### src/rtl/alu_ctrl_pkg.sv
// Shared ALU control codes, RV32I funct3 values, FSM states and op decode
// for the sequential ALU master.
package alu_ctrl_pkg;

    // ALU drive codes packed as {S, Cin, M}
    localparam logic [5:0] ALU_ZERO = 6'b0000_0_0;
    localparam logic [5:0] ALU_ADD  = 6'b1001_0_1;
    localparam logic [5:0] ALU_SUB  = 6'b0110_1_1;
    localparam logic [5:0] ALU_AND  = 6'b1000_0_0;
    localparam logic [5:0] ALU_OR   = 6'b1110_0_0;
    localparam logic [5:0] ALU_XOR  = 6'b0110_0_0;

    localparam logic [2:0] F3_ADD  = 3'b000;
    localparam logic [2:0] F3_SLL  = 3'b001;
    localparam logic [2:0] F3_SLT  = 3'b010;
    localparam logic [2:0] F3_SLTU = 3'b011;
    localparam logic [2:0] F3_XOR  = 3'b100;
    localparam logic [2:0] F3_SRL  = 3'b101;
    localparam logic [2:0] F3_OR   = 3'b110;
    localparam logic [2:0] F3_AND  = 3'b111;

    typedef enum logic [2:0] {
        ST_IDLE,
        ST_EXEC1,
        ST_EXEC2,
        ST_SHIFT,
        ST_RESP
    } state_e;

    typedef enum logic [3:0] {
        OP_ADD,
        OP_SUB,
        OP_SLL,
        OP_SLT,
        OP_SLTU,
        OP_XOR,
        OP_SRL,
        OP_SRA,
        OP_OR,
        OP_AND,
        OP_ILL
    } op_e;

    // Bit 30 only means something for SUB (register form) and SRL/SRA.
    function automatic op_e decode_op(
        input logic [2:0] f3,
        input logic       f7b5,
        input logic       imm
    );
        op_e op;
        logic reg_f7;
        op     = OP_ILL;
        reg_f7 = f7b5 && !imm;
        case (f3)
            F3_ADD:  op = reg_f7 ? OP_SUB : OP_ADD;
            F3_SLL:  op = f7b5 ? OP_ILL : OP_SLL;
            F3_SLT:  op = reg_f7 ? OP_ILL : OP_SLT;
            F3_SLTU: op = reg_f7 ? OP_ILL : OP_SLTU;
            F3_XOR:  op = reg_f7 ? OP_ILL : OP_XOR;
            F3_SRL:  op = f7b5 ? OP_SRA : OP_SRL;
            F3_OR:   op = reg_f7 ? OP_ILL : OP_OR;
            F3_AND:  op = reg_f7 ? OP_ILL : OP_AND;
            default: op = OP_ILL;
        endcase
        return op;
    endfunction

    function automatic logic is_shift(input op_e op);
        return (op == OP_SLL) || (op == OP_SRL) || (op == OP_SRA);
    endfunction

endpackage

### src/rtl/alu_seq_shifter.sv
// Bit-serial shifter: loads operand and count on start, shifts one bit
// per cycle and raises done once the count reaches zero.
module alu_seq_shifter #(
    parameter int XLEN = 32,
    parameter int SHW  = 5
) (
    input  logic            clk,
    input  logic            rst_n,
    input  logic            start,
    input  logic            left,
    input  logic            arith,
    input  logic [XLEN-1:0] din,
    input  logic [SHW-1:0]  shamt,
    output logic            done,
    output logic [XLEN-1:0] dout
);

    logic [XLEN-1:0] sreg_q, sreg_d;
    logic [SHW-1:0]  cnt_q, cnt_d;
    logic            busy_q, busy_d;
    logic            left_q, left_d;
    logic            arith_q, arith_d;
    logic            fill;

    assign fill = arith_q & sreg_q[XLEN-1];

    always_comb begin
        sreg_d  = sreg_q;
        cnt_d   = cnt_q;
        busy_d  = busy_q;
        left_d  = left_q;
        arith_d = arith_q;
        if (start) begin
            sreg_d  = din;
            cnt_d   = shamt;
            busy_d  = 1'b1;
            left_d  = left;
            arith_d = arith;
        end else if (busy_q) begin
            if (cnt_q == '0) begin
                busy_d = 1'b0;
            end else begin
                cnt_d = cnt_q - SHW'(1);
                if (left_q)
                    sreg_d = {sreg_q[XLEN-2:0], 1'b0};
                else
                    sreg_d = {fill, sreg_q[XLEN-1:1]};
            end
        end
    end

    always_ff @(posedge clk or negedge rst_n) begin
        if (!rst_n) begin
            sreg_q  <= '0;
            cnt_q   <= '0;
            busy_q  <= 1'b0;
            left_q  <= 1'b0;
            arith_q <= 1'b0;
        end else begin
            sreg_q  <= sreg_d;
            cnt_q   <= cnt_d;
            busy_q  <= busy_d;
            left_q  <= left_d;
            arith_q <= arith_d;
        end
    end

    assign done = busy_q && (cnt_q == '0);
    assign dout = sreg_q;

endmodule

### src/rtl/alu_seq_ctrl.sv
// Sequential master for the combinational ALU (RV32I integer ops).
// Optional ALU_SEQ_CTRL_FLAGS_EN adds the rsp_nzcv flag output.
module alu_seq_ctrl
    import alu_ctrl_pkg::*;
#(
    parameter int XLEN = 32,
    parameter int SHW  = 5
) (
    input  logic            clk,
    input  logic            rst_n,
    input  logic            req_valid,
    output logic            req_ready,
    input  logic [2:0]      funct3,
    input  logic            funct7b5,
    input  logic            is_imm,
    input  logic [XLEN-1:0] rs1_val,
    input  logic [XLEN-1:0] op2_val,
    output logic [XLEN-1:0] alu_opA,
    output logic [XLEN-1:0] alu_opB,
    output logic [3:0]      alu_S,
    output logic            alu_M,
    output logic            alu_Cin,
    input  logic [XLEN-1:0] alu_DO,
    input  logic            alu_C,
    input  logic            alu_V,
    input  logic            alu_N,
    input  logic            alu_Z,
    output logic            rsp_valid,
    input  logic            rsp_ready,
    output logic [XLEN-1:0] rsp_data,
    output logic            rsp_err
`ifdef ALU_SEQ_CTRL_FLAGS_EN
    ,
    output logic [3:0]      rsp_nzcv
`endif
);

    state_e          state_q, state_d;
    op_e             op_q, op_d;
    op_e             dec_op;
    logic [XLEN-1:0] a_q, a_d;
    logic [XLEN-1:0] b_q, b_d;
    logic [XLEN-1:0] data_q, data_d;
    logic            err_q, err_d;
    logic [5:0]      alu_code;
    logic [XLEN-1:0] opa, opb;
    logic            lt_bit;
    logic            sh_start;
    logic            sh_done;
    logic [XLEN-1:0] sh_dout;

`ifdef ALU_SEQ_CTRL_FLAGS_EN
    logic [3:0] nzcv_q, nzcv_d;
`else
    logic unused_flags;
    assign unused_flags = ^{alu_C, alu_V, alu_N, alu_Z};
`endif

    assign dec_op = decode_op(funct3, funct7b5, is_imm);

    alu_seq_shifter #(
        .XLEN (XLEN),
        .SHW  (SHW)
    ) u_shifter (
        .clk   (clk),
        .rst_n (rst_n),
        .start (sh_start),
        .left  (dec_op == OP_SLL),
        .arith (dec_op == OP_SRA),
        .din   (rs1_val),
        .shamt (op2_val[SHW-1:0]),
        .done  (sh_done),
        .dout  (sh_dout)
    );

    // Mixed signs settle the compare directly; else sign of op2-rs1-1.
    always_comb begin
        if (a_q[XLEN-1] != b_q[XLEN-1])
            lt_bit = (op_q == OP_SLTU) ? b_q[XLEN-1] : a_q[XLEN-1];
        else
            lt_bit = ~alu_DO[XLEN-1];
    end

    always_comb begin
        state_d  = state_q;
        op_d     = op_q;
        a_d      = a_q;
        b_d      = b_q;
        data_d   = data_q;
        err_d    = err_q;
        alu_code = ALU_ZERO;
        opa      = '0;
        opb      = '0;
        sh_start = 1'b0;
`ifdef ALU_SEQ_CTRL_FLAGS_EN
        nzcv_d   = nzcv_q;
`endif
        unique case (state_q)
            ST_IDLE: begin
                if (req_valid) begin
                    op_d  = dec_op;
                    a_d   = rs1_val;
                    b_d   = op2_val;
                    err_d = (dec_op == OP_ILL);
                    if (is_shift(dec_op)) begin
                        sh_start = 1'b1;
                        state_d  = ST_SHIFT;
                    end else begin
                        state_d = ST_EXEC1;
                    end
                end
            end
            ST_EXEC1: begin
                opa     = a_q;
                opb     = b_q;
                data_d  = alu_DO;
                state_d = ST_RESP;
                case (op_q)
                    OP_ADD: alu_code = ALU_ADD;
                    OP_SUB: begin
                        alu_code = ALU_SUB;
                        state_d  = ST_EXEC2;
                    end
                    OP_XOR: alu_code = ALU_XOR;
                    OP_OR:  alu_code = ALU_OR;
                    OP_AND: alu_code = ALU_AND;
                    OP_SLT, OP_SLTU: begin
                        alu_code = ALU_SUB;
                        opa      = b_q;
                        opb      = a_q;
                        data_d   = {{(XLEN-1){1'b0}}, lt_bit};
                    end
                    default: begin
                        opa    = '0;
                        opb    = '0;
                        data_d = '0;
                    end
                endcase
`ifdef ALU_SEQ_CTRL_FLAGS_EN
                if (op_q == OP_ILL)
                    nzcv_d = 4'b0100;
                else
                    nzcv_d = {alu_N, alu_Z, alu_C, alu_V};
`endif
            end
            ST_EXEC2: begin
                alu_code = ALU_ADD;
                opa      = data_q;
                opb      = XLEN'(1);
                data_d   = alu_DO;
                state_d  = ST_RESP;
`ifdef ALU_SEQ_CTRL_FLAGS_EN
                nzcv_d   = {alu_N, alu_Z, alu_C, alu_V};
`endif
            end
            ST_SHIFT: begin
                if (sh_done) begin
                    data_d  = sh_dout;
                    state_d = ST_RESP;
`ifdef ALU_SEQ_CTRL_FLAGS_EN
                    nzcv_d  = {sh_dout[XLEN-1], sh_dout == '0, 2'b00};
`endif
                end
            end
            ST_RESP: begin
                if (rsp_ready)
                    state_d = ST_IDLE;
            end
            default: state_d = ST_IDLE;
        endcase
    end

    always_ff @(posedge clk or negedge rst_n) begin
        if (!rst_n) begin
            state_q <= ST_IDLE;
            op_q    <= OP_ADD;
            a_q     <= '0;
            b_q     <= '0;
            data_q  <= '0;
            err_q   <= 1'b0;
        end else begin
            state_q <= state_d;
            op_q    <= op_d;
            a_q     <= a_d;
            b_q     <= b_d;
            data_q  <= data_d;
            err_q   <= err_d;
        end
    end

`ifdef ALU_SEQ_CTRL_FLAGS_EN
    always_ff @(posedge clk or negedge rst_n) begin
        if (!rst_n)
            nzcv_q <= 4'b0000;
        else
            nzcv_q <= nzcv_d;
    end
    assign rsp_nzcv = nzcv_q;
`endif

    assign {alu_S, alu_Cin, alu_M} = alu_code;
    assign alu_opA   = opa;
    assign alu_opB   = opb;
    assign req_ready = (state_q == ST_IDLE);
    assign rsp_valid = (state_q == ST_RESP);
    assign rsp_data  = data_q;
    assign rsp_err   = err_q;

endmodule

### config.mk
export PLATFORM = asap7
export DESIGN_NAME = alu_seq_ctrl
export DESIGN_NICKNAME = d
export VERILOG_FILES = /design/src/rtl/alu_ctrl_pkg.sv /design/src/rtl/alu_seq_shifter.sv /design/src/rtl/alu_seq_ctrl.sv
export SDC_FILE = /design/constraint.sdc
export NUM_CORES = 1
export LEC_CHECK = 0
export BUFFER_PORTS_ARGS = -buffer_cell BUFx2_ASAP7_75t_R
export CAP_MARGIN = 20
export CORE_ASPECT_RATIO = 0.9
export CORE_MARGIN = 1
export CORE_UTILIZATION = 40
export CORNER = BC
export DETAILED_ROUTE_END_ITERATION = 16
export HOLD_SLACK_MARGIN = 3.0
export PLACE_DENSITY_LB_ADDON = 0.05
export SETUP_SLACK_MARGIN = 30.0
export SYNTH_ARGS = -nofsm -noshare
export SYNTH_HDL_FRONTEND = slang
export SYNTH_SLANG_ARGS = --single-unit
### constraint.sdc
# times in ps, capacitances in fF
create_clock -name clk -period 480 [get_ports clk]
set_input_delay 24 -clock clk [delete_from_list [all_inputs] [get_ports clk]]
set_output_delay 24 -clock clk [all_outputs]
set_load 2 [all_outputs]
======== Word level (Yosys, flattened, before mapping) ========
Index checks and enable logic that the tools add are counted.
W data, S select, Z words.
storage, ports and cells
  output and inout bits ................... 105
  input bits .............................. 109
  logic and storage cells ................. 97
  flip-flop bits (word level) ............. 144
operators by class
  mux-type cells .......................... 39
  reduce and logical (&&, ||, !) cells .... 18
  $add $sub $neg .......................... 1
  bitwise gates (word level) .............. 2
  eq/ne operators ......................... 26
operators with widths
  kind                   number
  $pmux W32 S2           5
  $mux W32               5
  $pmux W32 S3           1
  $pmux W4 S8            1
  $pmux W6 S5            1
  $eq A4 B3 Y1 const B   4
  $mux W4                4
  $eq A3 B3 Y1 const B   5
  $mux W5                3
  $pmux W3 S5            1
  $eq A3 B2 Y1 const B   4
  $eq A4 B4 Y1 const B   3
  $mux W3                4
  $pmux W6 S2            1
  $mux W1                10
  $eq A4 B2 Y1 const B   2
  $eq A3 B1 Y1 const B   2
  $logic_not A3 Y1       2
  $mux W2                3
  $ne A2 B2 Y1 const B   3
  $reduce_and A2 Y1      3
  $logic_not A5 Y1       1
  $reduce_or A5 Y1       1
  $sub A5 B1 Y5 const B  1
  14 further kinds       16

======== Depth between registers and ports, before layout ========
Gate-level depths: netlist of run 1.
  word-level depth ........................ 12
  mapped depth ............................ 8
  mapped depth without buffers ............ 5

======== Cells and area by module ========
Synthesis of run 1 repeated with hierarchy kept, for this count alone.
second synthesis, totals
  cell total of the unflattened synthesis .. 844
  area, all modules ....................... 125.301 um^2
modules (own cells, without submodules)
  module           cells an instance  times used  area each (um^2)  seq. area each (um^2)
  alu_seq_ctrl     578                1           87.276            39.424
  alu_seq_shifter  266                1           38.025            15.163

======== Least setup slack after synthesis of run 1 ========
OpenSTA, ideal clock, no wires.
  path kind ............................... reg2out
  from .................................... register op_q[0]
  to ...................................... output alu_opA[15]
  data required time ...................... 456.0 ps
  arrival ................................. 173.0 ps
  slack ................................... 283.0 ps
  stages on the path, launching flop included .. 8
  path through ............................ DFFASRHQNx1 > INVx1 > AND3x1 > OAI21x1 > NOR2x1 > BUFx6f > BUFx3 > AO222x2
between the ends
  cells in the longest elaborated chain, start to end .. 4
  elaborated cells on any way between the ends .. 11
  those cells by class .................... eq/ne: 6; mux: 2; reduce/logical: 3
ends and longest elaborated chain
  what                                                                   RTL line             RTL
  start: declaration                                                     alu_seq_ctrl.sv:39   op_e op_q, op_d;
  start signal: assignment                                               alu_seq_ctrl.sv:183  op_q <= op_d;
  $eq A4 B4 Y1, or another cell as far along                             alu_seq_ctrl.sv:118  case (op_q)
  $reduce_or A5 Y1 (no line) / $reduce_or A2 Y1 (equally long branches)  n/a
  $pmux W32 S2 *                                                         alu_seq_ctrl.sv:118
  $pmux W32 S2 *                                                         alu_seq_ctrl.sv:98   unique case (state_q)
  end: declaration                                                       alu_seq_ctrl.sv:18   output logic [XLEN-1:0] alu_opA,
Every way passes the cells marked *; elsewhere a longest branch is shown, timed or not.

======== Final worst setup path of run 1 ========
  from .................................... register state_q[0]
  to ...................................... output alu_opB[6]
between the ends
  cells in the longest elaborated chain, start to end .. 2
  elaborated cells on any way between the ends .. 3
  those cells by class .................... eq/ne: 2; mux: 1
ends and longest elaborated chain
  what                                                 RTL line             RTL
  start: declaration                                   alu_seq_ctrl.sv:38   state_e state_q, state_d;
  start signal: assignment                             alu_seq_ctrl.sv:182  state_q <= state_d;
  $eq A3 B2 Y1 / $eq A3 B1 Y1 (equally long branches)  alu_seq_ctrl.sv:98
  $pmux W32 S2 *                                       alu_seq_ctrl.sv:98
  end: declaration                                     alu_seq_ctrl.sv:19   output logic [XLEN-1:0] alu_opB,
Marks and branches as above.

==> results of run 1 <==
cell usage in the layout, fill, tap and decap left out, types with 3 or more instances in the layout:
cell	n
BUFx6f	3
AOI21x1	7
NAND2x1	67
AND3x1	75
INVx1	145
BUFx10	16
BUFx3	10
AND2x2	13
OA211x2	37
XNOR2x2	4
AOI22x1	34
NOR2x1	6
AO32x1	33
AO222x2	32
INVx4	4
OAI21x1	3
OR3x1	8
DFFASRHQNx1	144
OA21x2	70
AO21x1	85
AO221x1	32
TIEHIx1	144
OR2x2	3
BUFx2	493
kinds of logic (layout without fill, tap and decap cells):
family / after synthesis / after routing / synth area share (%)
compound gates: 337 / 337 / 31.9
buf+inv: 231 / 680 / 10.7
simple gates: 184 / 184 / 13.2
xor+xnor: 4 / 4 / 0.513
flops: 144 / 144 / 43.7
other cells: 1 / 144 / 0.0350
stage by stage:
stage	hold WS (ps)	instances	total power (µW)	area, µm²
2_1_floorplan	7.10	1044	2330	131
3_3_place_gp	38.2	1301	2580	144
3_5_place_dp	38.6	1302	2590	144
4_1_cts	-18.3	1599	3200	169
5_1_grt	3.07	1615	3320	170
6_report	3.76	1615	3210	170
power groups by stage:
| stage | sequential [µW] | combinational (µW) | clock, µW |
|---|---|---|---|
| 2_1_floorplan | 931 | 1390 | 0 |
| 3_3_place_gp | 977 | 1600 | 0 |
| 3_5_place_dp | 979 | 1610 | 0 |
| 4_1_cts | 969 | 1790 | 449 |
| 5_1_grt | 982 | 1880 | 465 |
| 6_report | 969 | 1800 | 446 |
flip-flops by register name (all words and copies together) (netlist names), 3 cells and up:
| signal | cells |
|---|---|
| u_shifter.cnt_q | 5 |
| a_q | 32 |
| rsp_data | 32 |
| state_q | 3 |
| b_q | 32 |
| op_q | 4 |
| u_shifter.dout | 32 |
worst max path at each step:
stage | startpoint | cells after the start | end
6_report | state_q[0]$_DFFE_PN0P_ | 7 | alu_opB[6]
5_1_grt | state_q[0]$_DFFE_PN0P_ | 7 | alu_opB[14]
4_1_cts | state_q[0]$_DFFE_PN0P_ | 7 | alu_opB[14]
3_5_place_dp | state_q[0]$_DFFE_PN0P_ | 7 | alu_opB[5]
3_3_place_gp | state_q[0]$_DFFE_PN0P_ | 7 | alu_opA[19]
2_1_floorplan | op_q[0]$_DFFE_PN0P_ | 7 | alu_opA[15]
worst reg2reg max path: cells and delay by family (launching register included):
kind	cells	stage delay, ps
simple gates	2	67
compound gates	2	84
flops	1	55
buf+inv	1	78
routing by layer:
metal	vias to the layer above	track usage (%)	wire length [µm]	share of wire, %
M7	-	0	0	0
M6	0	0	0	0
M5	0	2.61	110	3.0
M4	132	2.82	339	9.4
M3	758	22.5	1730	48
M2	6425	26.7	1450	40
M1	4234	-	-	-
area by class of cell:
class	count	share of cell area, %
Clock buffer	23	2.55
Clock inverter	7	0.369
Inverter	146	3.77
Multi-Input combinational cell	525	33.6
Sequential cell	144	32.1
Tap cell	122	2.09
Tie cell	144	3.71
Timing Repair Buffer	504	21.8
what timing repair did:
| action | CTS | global route |
|---|---|---|
| endpoints found under the setup margin | 0 | 0 |
| hold endpoints to repair | 191 | 14 |
| resized for setup | 0 | 0 |
| hold buffers | 267 | 16 |
==> results.md, run 1 <==
- Status: completed
- Syn avg cell area: 0.139 µm²
- Die height: 18.8 µm
- Power share of the clock group: 13.9%
- Die area: 387 µm²
- DR DRC count: 0
- Final worst slack: 85.9 ps
- Post-layout nets: 1591
- FF/Latch Area: ~55 µm²
- Critical-path maximum fanout: 42
- Count leader, synth: INVx1
- Flop-to-flop setup slack: 180 ps
- Critical-path top delay cell: AND3x2
- Cell mode on critical path: INVx1
- Detailed Place HPWL: 2.26 mm
- Slowest stage delay, CP: 64 ps
- Routability cong.: around 0.56
- WP data required: 456 ps
- HP Start: alu_DO[0]
- Clock transition at the registers of the reported paths: 13 ps
- Area Growth Syn to Fin: 35.9%
- Antenna cells: 0
- Clk root buf: BUFx4
- RR Startpoint: u_shifter.cnt_q[0]$_DFFE_PN0P_
- Leak pwr: around 0.086 µW
- H-tree depth: 4
- Total CTS buffers: 17
- Switching share of power: between 30% and 40%
- Min Clock Period, post-route: 394 ps
- CTS Buffer Depth: 2
- Pint: 1950 µW
- Sequential fraction of the synthesis area: 43.7%
- Main flop type after synthesis: DFFASRHQNx1
- Post-CTS Setup Bufs: 0
- Pin count of the biggest net entering global routing: 59
- Total core area: ~310 µm²
- Vias: 11500
- Area share of the largest cell type after synthesis: 43.7%
- Critical path capture point type: output pin
- Hold path depth: 5
- Synth area leaders: DFFASRHQNx1, AO21x1, OA21x2
- Fmax: roughly 2500 MHz
- Cells after synthesis: 901
- P_sw: 1270 µW
- Pre-antenna DRT Iters: 4
- Distinct cells, synth: 33
- Overall global routing resource usage: 11.2%
- Sum of negative setup slack: 0 ps
- Vias per cell: roughly 7.2
- Vias in the first global route: 10500
- Crit Path Category: reg -> out
- YS warnings: 1
- Synthesized flop and latch total: around 140
- Area leader, netlist: DFFASRHQNx1
- HP Class: in -> reg
- DR WL/cell: between 2 and 2.5 µm
- Io pins: 214
- WP buf/inv: 4
- R2r worst-path depth: 5
- R2r endpoint: rsp_data[1]$_DFFE_PN0P_
- Largest delay share family, worst path: simple AND/OR/NAND/NOR gates
- Crit-path cells: INVx1 > AND3x2 > INVx1 > NOR2x1 > BUFx6f > AO32x1 > BUFx2
- Final Setup Violations: 0
- Final Skew: around 3.6 ps
- Worst vdd ir: 5100 µV
- Post-synthesis instance area: 125 µm²
- CP Launch Type: flip-flop
- Antenna Nets Post-Route: 0
- Relative slew slack: 36.0%
- Initial core utilization: 40.9%
- Post-Route WL: 3.62 mm
- Sequential share of power: 30.1%
- Max Slew Vio Count: 0
- Setup WS pre-CTS: about 160 ps
- Starting DRT DRC Count: 315
- CTS Sinks: between 100 and 150
- Synth cell count leaders: INVx1, DFFASRHQNx1, AO21x1, AND3x1, OA21x2
- Site Rows: a little over 60
- Port Buf Inserts: 209
- Gr ovfl total: 0
- TritonCTS clock tree: done
- Fin. Hold Viols: 0
- First-pass GRT wire length: 5.49 mm
- Max-Cap Viols: 0
- Final core occ: 55.5%
- Fraction of registers with async set/reset: 100%
- Unrepaired setup endpoints after global routing: no
- Fillers: 1841
- Final period utilization: 82.1%
- Die X: 20.6 µm
- Worst-margin pin slew: 205 ps
- P per Cell Area: 18900 nW/µm²
- Part of the power in combinational logic: 56.0%
- Layout cell share with drive strength beyond 1: between 40% and 50%
- Area of the multi-input gates: 57.0 µm²
- Data arrival, critical path: 370 ps
- Worst Hold Path EP: rsp_data[0]$_DFFE_PN0P_
- Worst skew pair latency: 64 ps
Note: power is estimated with default switching activity, not from simulation.
==> run 2, diff against run 1 <==
- clock period: 480 -> 330 ps (I/O delays scaled with it)
==> run 2 against run 1 <==
- clock power is 41% higher
- clock skew is 0.43 ps higher
- critical endpoint is now alu_opA[8]
- critical path depth is 1 lower
- non-clock buffer count is 91 higher
- combinational power is 55% higher
- utilization is 2.3 points higher
- clock-buffer cell count is 4 lower
- largest cell class unchanged
- sequential power is 42% higher
- register-to-register slack worse by 110 ps
==> results.md, run 2 (synthesis gave the netlist of run 1 again) <==
- H-tree depth: 4 (unchanged)
- HP Start: is_imm
- Max-Cap Viols: 0 (unchanged)
- Status: completed
- P per Cell Area: 27100 nW/µm² (+43%)
- Slowest stage delay, CP: 59 ps (-4 ps)
- Unrepaired setup endpoints after global routing: no
- Critical-path maximum fanout: 42 (unchanged)
- Largest delay share family, worst path: flip-flops
- Routability cong.: 0.548 (-2.1%)
- Clk root buf: BUFx4
- Starting DRT DRC Count: 290 (-7.9%)
- Antenna cells: 0 (unchanged)
- Crit-path cells: AND3x2 > INVx1 > NOR2x1 > BUFx5 > AO222x2 > BUFx2
- Port Buf Inserts: 209 (unchanged)
- Fillers: 1796 (-2.4%)
- Die height: 18.8 µm (unchanged)
- Critical-path top delay cell: DFFASRHQNx1
- Clock transition at the registers of the reported paths: 12 ps (about the same)
- Final period utilization: 88.3%
- Layout cell share with drive strength beyond 1: 50.1% (+3.0 points)
- DR DRC count: 0 (unchanged)
- Detailed Place HPWL: 2.32 mm (+2.4%)
- Leak pwr: 0.0907 µW (+5.7%)
- Vias in the first global route: 10700 (+1.6%)
- M3 Wirelength: 1.84 mm (+6.5%)
- Die area: 387 µm² (unchanged)
- Worst skew pair latency: 63 ps (about the same)
- Vias per cell: 7.10 (-0.69%)
- Sum of negative setup slack: 0 ps (unchanged)
- Critical path capture point type: output pin
- Final Setup Violations: 0 (unchanged)
- Worst-margin pin slew: 164 ps (-40.6 ps)
- CTS Sinks: 144 (unchanged)
- Area Growth Syn to Fin: 41.5%
- Overall global routing resource usage: 11.3% (+0.15 points)
- Gr ovfl total: 0 (unchanged)
- Post-layout nets: 1682 (+5.7%)
- Fmax: approximately 3400 MHz
- WP buf/inv: 3 (-1)
- Max Slew Vio Count: 0 (unchanged)
- Initial core utilization: 40.9% (unchanged)
- Total core area: 306 µm² (unchanged)
- Vias: 12100 (+4.9%)
- Die X: 20.6 µm (unchanged)
- DR WL/cell: 2.20 µm (-2.1%)
- Antenna Nets Post-Route: 0 (unchanged)
- Total CTS buffers: 17 (unchanged)
- Crit path from: state_q[1]$_DFFE_PN0P_
- Site Rows: 61 (unchanged)
- Most frequent cells in the layout: BUFx2, INVx1, DFFASRHQNx1, TIEHIx1, AO21x1
- Commonest non-fill, non-tap cell in the layout: BUFx2
- Io pins: 214 (unchanged)
- First-pass GRT wire length: 5.57 mm (+1.5%)
- DP Cell Count: 1313 (+0.84%)
- Worst vdd ir: 7210 µV (+41%)
- Crit Path Category: reg -> out
- WL M2: 1.37 mm (-5.1%)
- CP Launch Type: flip-flop
- Post-Route WL: 3.75 mm (+3.4%)
- Pre-antenna DRT Iters: 6 (+2)
- Relative slew slack: 48.7% (+13 points)
- Pin count of the biggest net entering global routing: 64 (+8.5%)
- Min Clock Period, post-route: around 290 ps
- M4 Routed Length: 422 µm (+24%)
- RR Startpoint: state_q[1]$_DFFE_PN0P_
- CTS Buffer Depth: 2 (unchanged)
- Data arrival, critical path: 275 ps (-95 ps)
- TritonCTS clock tree: done
- Fin. Hold Viols: 0 (unchanged)
- Final Skew: 3.99 ps (+0.430 ps)
- WP data required: 314 ps (-143 ps)
- HP Class: in -> reg
- Final core occ: 57.8% (+2.3 points)
- Final Non-Filler Cells: 1706 (+5.6%)
## run 2: changes by cell type in the layout (fill, tap and decap cells not counted), moves of 2 or more
cell   delta
BUFx3    +15
BUFx2    +73
INVx4     -3
INVx5     +2
INVx3     +4
## run 2: path summary, 6_finish.rpt
path,to,slack (ps),depth (start not counted)
max,alu_opA[8],39,6
min,op_q[2]$_DFFE_PN0P_,4,5
max reg2reg,rsp_data[17]$_DFFE_PN0P_,70,7
min reg2reg,rsp_data[13]$_DFFE_PN0P_,38,1
max in group asynchronous,a_q[23]$_DFFE_PN0P_,253,5
min in group asynchronous,rsp_data[4]$_DFFE_PN0P_,10,5
## run 2: final cells by class
| cell class | instances | area (µm²) | area share (%) |
|---|---|---|---|
| clock buffers | 19 | 3.78 | 2.13 |
| clock inverters | 11 | 1.18 | 0.668 |
| inverters | 146 | 6.40 | 3.62 |
| multi-input cells | 525 | 57.0 | 32.2 |
| flip-flops and latches | 144 | 54.6 | 30.9 |
| well taps | 122 | 3.56 | 2.01 |
| tie cells | 144 | 6.30 | 3.56 |
| repair buffers | 595 | 44.1 | 24.9 |
## run 2: repair_timing
action	4_1_cts	5_1_grt
gates resized for setup	1	2
endpoints found under the setup margin	42	49
hold buffers	270	88
pin swaps	0	0
hold endpoints to repair	201	63
gates cloned	0	0
setup buffers	2	3
## run 2: metrics by stage
step                area, µm²  hold slack [ps]  total power, µW  worst slack, ps
detailed placement        145             33.4             3780             83.5
CTS                       170            -26.3             4730             31.0
finish                    177             4.50             4800             38.6
floorplan                 131           -0.403             3380              134
global placement          145             33.6             3760             83.4
global route              177             3.03             4960             30.7
## run 2: metal layers
| metal | up-vias | share of wire [%] | track usage, % |
|---|---|---|---|
| M7 | - | 0 | 0 |
| M6 | 0 | 0 | 0 |
| M5 | 0 | 3.0 | 2.54 |
| M4 | 129 | 11 | 3.19 |
| M3 | 858 | 49 | 22.9 |
| M2 | 6713 | 37 | 26.8 |
| M1 | 4416 | - | - |
## run 2: worst reg2reg max path: stages (launching register included)
cell	delay (ps)
DFFASRHQNx1	59
INVx1	22
AND3x1	24
AO31x2	74
NAND2x1	21
BUFx2	19
AOI22x1	10
BUFx2	17
## run 2: power by group
group | internal [µW] | total, µW | leakage [µW] | switching, µW
Clock | 341 | 629 | 0.00432 | 288
Combinational | 1400 | 2790 | 0.0697 | 1380
Sequential | 1150 | 1380 | 0.0167 | 226
==> run 3, diff against run 2 <==
- MAX_ROUTING_LAYER: not set -> M5
- clock period: 330 -> 260 ps (I/O delays scaled with it)
==> run 3 against run 2 <==
- the run now ends with negative setup slack unresolved
- register-to-register slack got worse by 40 ps
- non-clock buffer count grew 68
- wire length up 3.8%
- highest routed layer unchanged
==> results.md, run 3 (synthesis gave the netlist of run 1 again) <==
- HP Class: in -> reg
- Routability cong.: 0.604 (+10%)
- Fin. Hold Viols: 0 (unchanged)
- Port Buf Inserts: 209 (unchanged)
- Worst-margin pin slew: 114 ps (-49.8 ps)
- Die area: 387 µm² (unchanged)
- Post-Route WL: 3.89 mm (+3.8%)
- Leak pwr: 0.100 µW (+10%)
- Violated checks: negative setup slack
- H-tree depth: 4 (unchanged)
- CP Launch Type: flip-flop
- CTS Sinks: 144 (unchanged)
- Commonest non-fill, non-tap cell in the layout: BUFx2
- Fillers: 1735 (-3.4%)
- Critical-path maximum fanout: 32 (-24%)
- Area of the multi-input gates: 57.9 µm² (+1.6%)
- WP data required: 247 ps (-67 ps)
- TritonCTS clock tree: done
- Clock transition at the registers of the reported paths: 15 ps (+3 ps)
- P per Cell Area: 34000 nW/µm² (+26%)
- Most frequent cells in the layout: BUFx2, INVx1, DFFASRHQNx1, TIEHIx1, BUFx3
- Data arrival, critical path: 261 ps (-14 ps)
- Initial core utilization: 40.9% (unchanged)
- Pre-antenna DRT Iters: 6 (unchanged)
- CTS Buffer Depth: 2 (unchanged)
- Total CTS buffers: 17 (unchanged)
- Total core area: 306 µm² (unchanged)
- Layout cell share with drive strength beyond 1: 52.4% (+2.4 points)
- Final Non-Filler Cells: 1779 (+4.3%)
- Max Slew Vio Count: 0 (unchanged)
- Antenna cells: 0 (unchanged)
- Clk root buf: BUFx4
- CP Depth: 7 (+1)
- Gr ovfl total: 0 (unchanged)
- DP Cell Count: 1328 (+1.1%)
- DR DRC count: 0 (unchanged)
- R2r worst-path depth: 9 (+2)
- Final worst slack: -14.0 ps (-52.6 ps)
- Worst vdd ir: 12000 µV (+67%)
- Critical-path top delay cell: DFFASRHQNx1
- Vias in the first global route: 11000 (+3.2%)
- Fmax: 3650 MHz
- DR WL/cell: 2.19 µm (-0.42%)
- Area Growth Syn to Fin: 48.8%
- Worst skew pair latency: 64 ps (about the same)
- Vias per cell: 6.98 (-1.8%)
- Final period utilization: 105%
- Antenna Nets Post-Route: 0 (unchanged)
- Site Rows: 61 (unchanged)
- Status: complete, but fails checks
- Flop-to-flop setup slack: 29 ps (-40 ps)
- WP buf/inv: 2 (-1)
- Critical path capture point type: output pin
- Min Clock Period, post-route: 274 ps
- Final Skew: 4.51 ps (+0.518 ps)
- Max-Cap Viols: 0 (unchanged)
- Overall global routing resource usage: 15.3% (+4.0 points)
- Relative slew slack: 64.3% (+16 points)
- Largest delay share family, worst path: flip-flops
- FF/Latch Area: 54.6 µm² (unchanged)
- Die height: 18.8 µm (unchanged)
- Slowest stage delay, CP: 53 ps (-6 ps)
- Setup WS pre-CTS: 29.0 ps (-54.6 ps)
- Pin count of the biggest net entering global routing: 48 (-25%)
- Crit-path cells: NAND2x1 > NOR2x1 > OAI21x1 > NOR2x2 > BUFx12f > AO222x2 > BUFx3
- Starting DRT DRC Count: 349 (+20%)
- Crit Path Category: reg -> out
- Detailed Place HPWL: 2.40 mm (+3.8%)
- Final Setup Violations: 64 (+64)
- Post-layout nets: 1753 (+4.2%)
- First-pass GRT wire length: 5.78 mm (+3.8%)
- Vias: 12400 (+2.4%)
- Io pins: 214 (unchanged)
- Unrepaired setup endpoints after global routing: yes
- Die X: 20.6 µm (unchanged)
- Hold path depth: 6 (+1)
[run 3: cell count changes in the layout (fill, tap and decap cells not counted), moves of 2 or more]
cell          previous run  this run
BUFx3                   25        89
BUFx2                  566       551
BUFx6f                   2        15
BUFx12f                  0         5
INVx4                    1         6
BUFx4f                   0         4
INVx3                    5         1
AND2x4                   0         3
AND3x4                   0         3
AND2x2                  13        11
AND3x2                   2         0
CKINVDCx5p33             1         3
[run 3: per-layer routing]
metal | wire [µm] | vias to the layer above | global-route usage, %
M7 | 0 | - | -
M6 | 0 | 0 | -
M5 | 124 | 0 | 2.69
M4 | 427 | 135 | 2.73
M3 | 1890 | 889 | 24.3
M2 | 1440 | 6822 | 27.5
M1 | - | 4564 | -
[run 3: stage by stage]
step	total power, µW	hold WS, ps	instance area [µm²]	utilization [%]	setup TNS [ps]
2_1_floorplan	4290	-3.90	131	-	0
3_3_place_gp	4820	25.0	147	48.0	0
3_5_place_dp	4830	26.0	147	48.0	0
4_1_cts	6130	-29.3	176	57.4	-804
5_1_grt	6540	3.50	186	60.8	-1080
6_report	6330	5.07	186	60.8	-512
[run 3: layout make-up]
cell class,instances,share of cell area (%)
Tap cell,122,1.91
Multi-Input combinational cell,528,31.1
Clock inverter,13,1.00
Timing Repair Buffer,663,27.9
Tie cell,144,3.39
Sequential cell,144,29.3
Inverter,146,3.45
Clock buffer,19,1.89
[run 3: report_power, final]
| group | total [µW] | switching (µW) | internal [µW] |
|---|---|---|---|
| logic | 3790 | 1830 | 1950 |
| clock network | 795 | 388 | 407 |
| registers | 1750 | 286 | 1460 |
[run 3: worst paths after layout]
path                                          from                             end
setup reg to reg            state_q[1]$_DFFE_PN0P_        rsp_data[13]$_DFFE_PN0P_
hold reg to reg            rsp_data[9]$_DFFE_PN0P_         rsp_data[9]$_DFFE_PN0P_
max in group asynchronous                    rst_n  u_shifter.dout[12]$_DFFE_PN0P_
min in group asynchronous                    rst_n         rsp_data[1]$_DFFE_PN0P_
hold / removal                         op2_val[26]             b_q[26]$_DFFE_PN0P_
setup / recovery               op_q[0]$_DFFE_PN0P_                     alu_opA[13]
[run 3: what timing repair did]
item,4_1_cts,5_1_grt
pin swaps,4,8
hold endpoints to repair,183,94
hold buffers,276,108
gates cloned,4,2
resized for setup,72,19
setup buffers,12,17
endpoints found under the setup margin,83,109
[run 3: worst register-to-register path, stage by stage (launching register included)]
cell and delay (ps):
DFFASRHQNx1 51, INVx1 20, AND3x4 27, BUFx3 14, AO31x2 23, BUFx12f 17, NAND2x1 24, BUFx2 16
AOI22x1 10, BUFx2 16
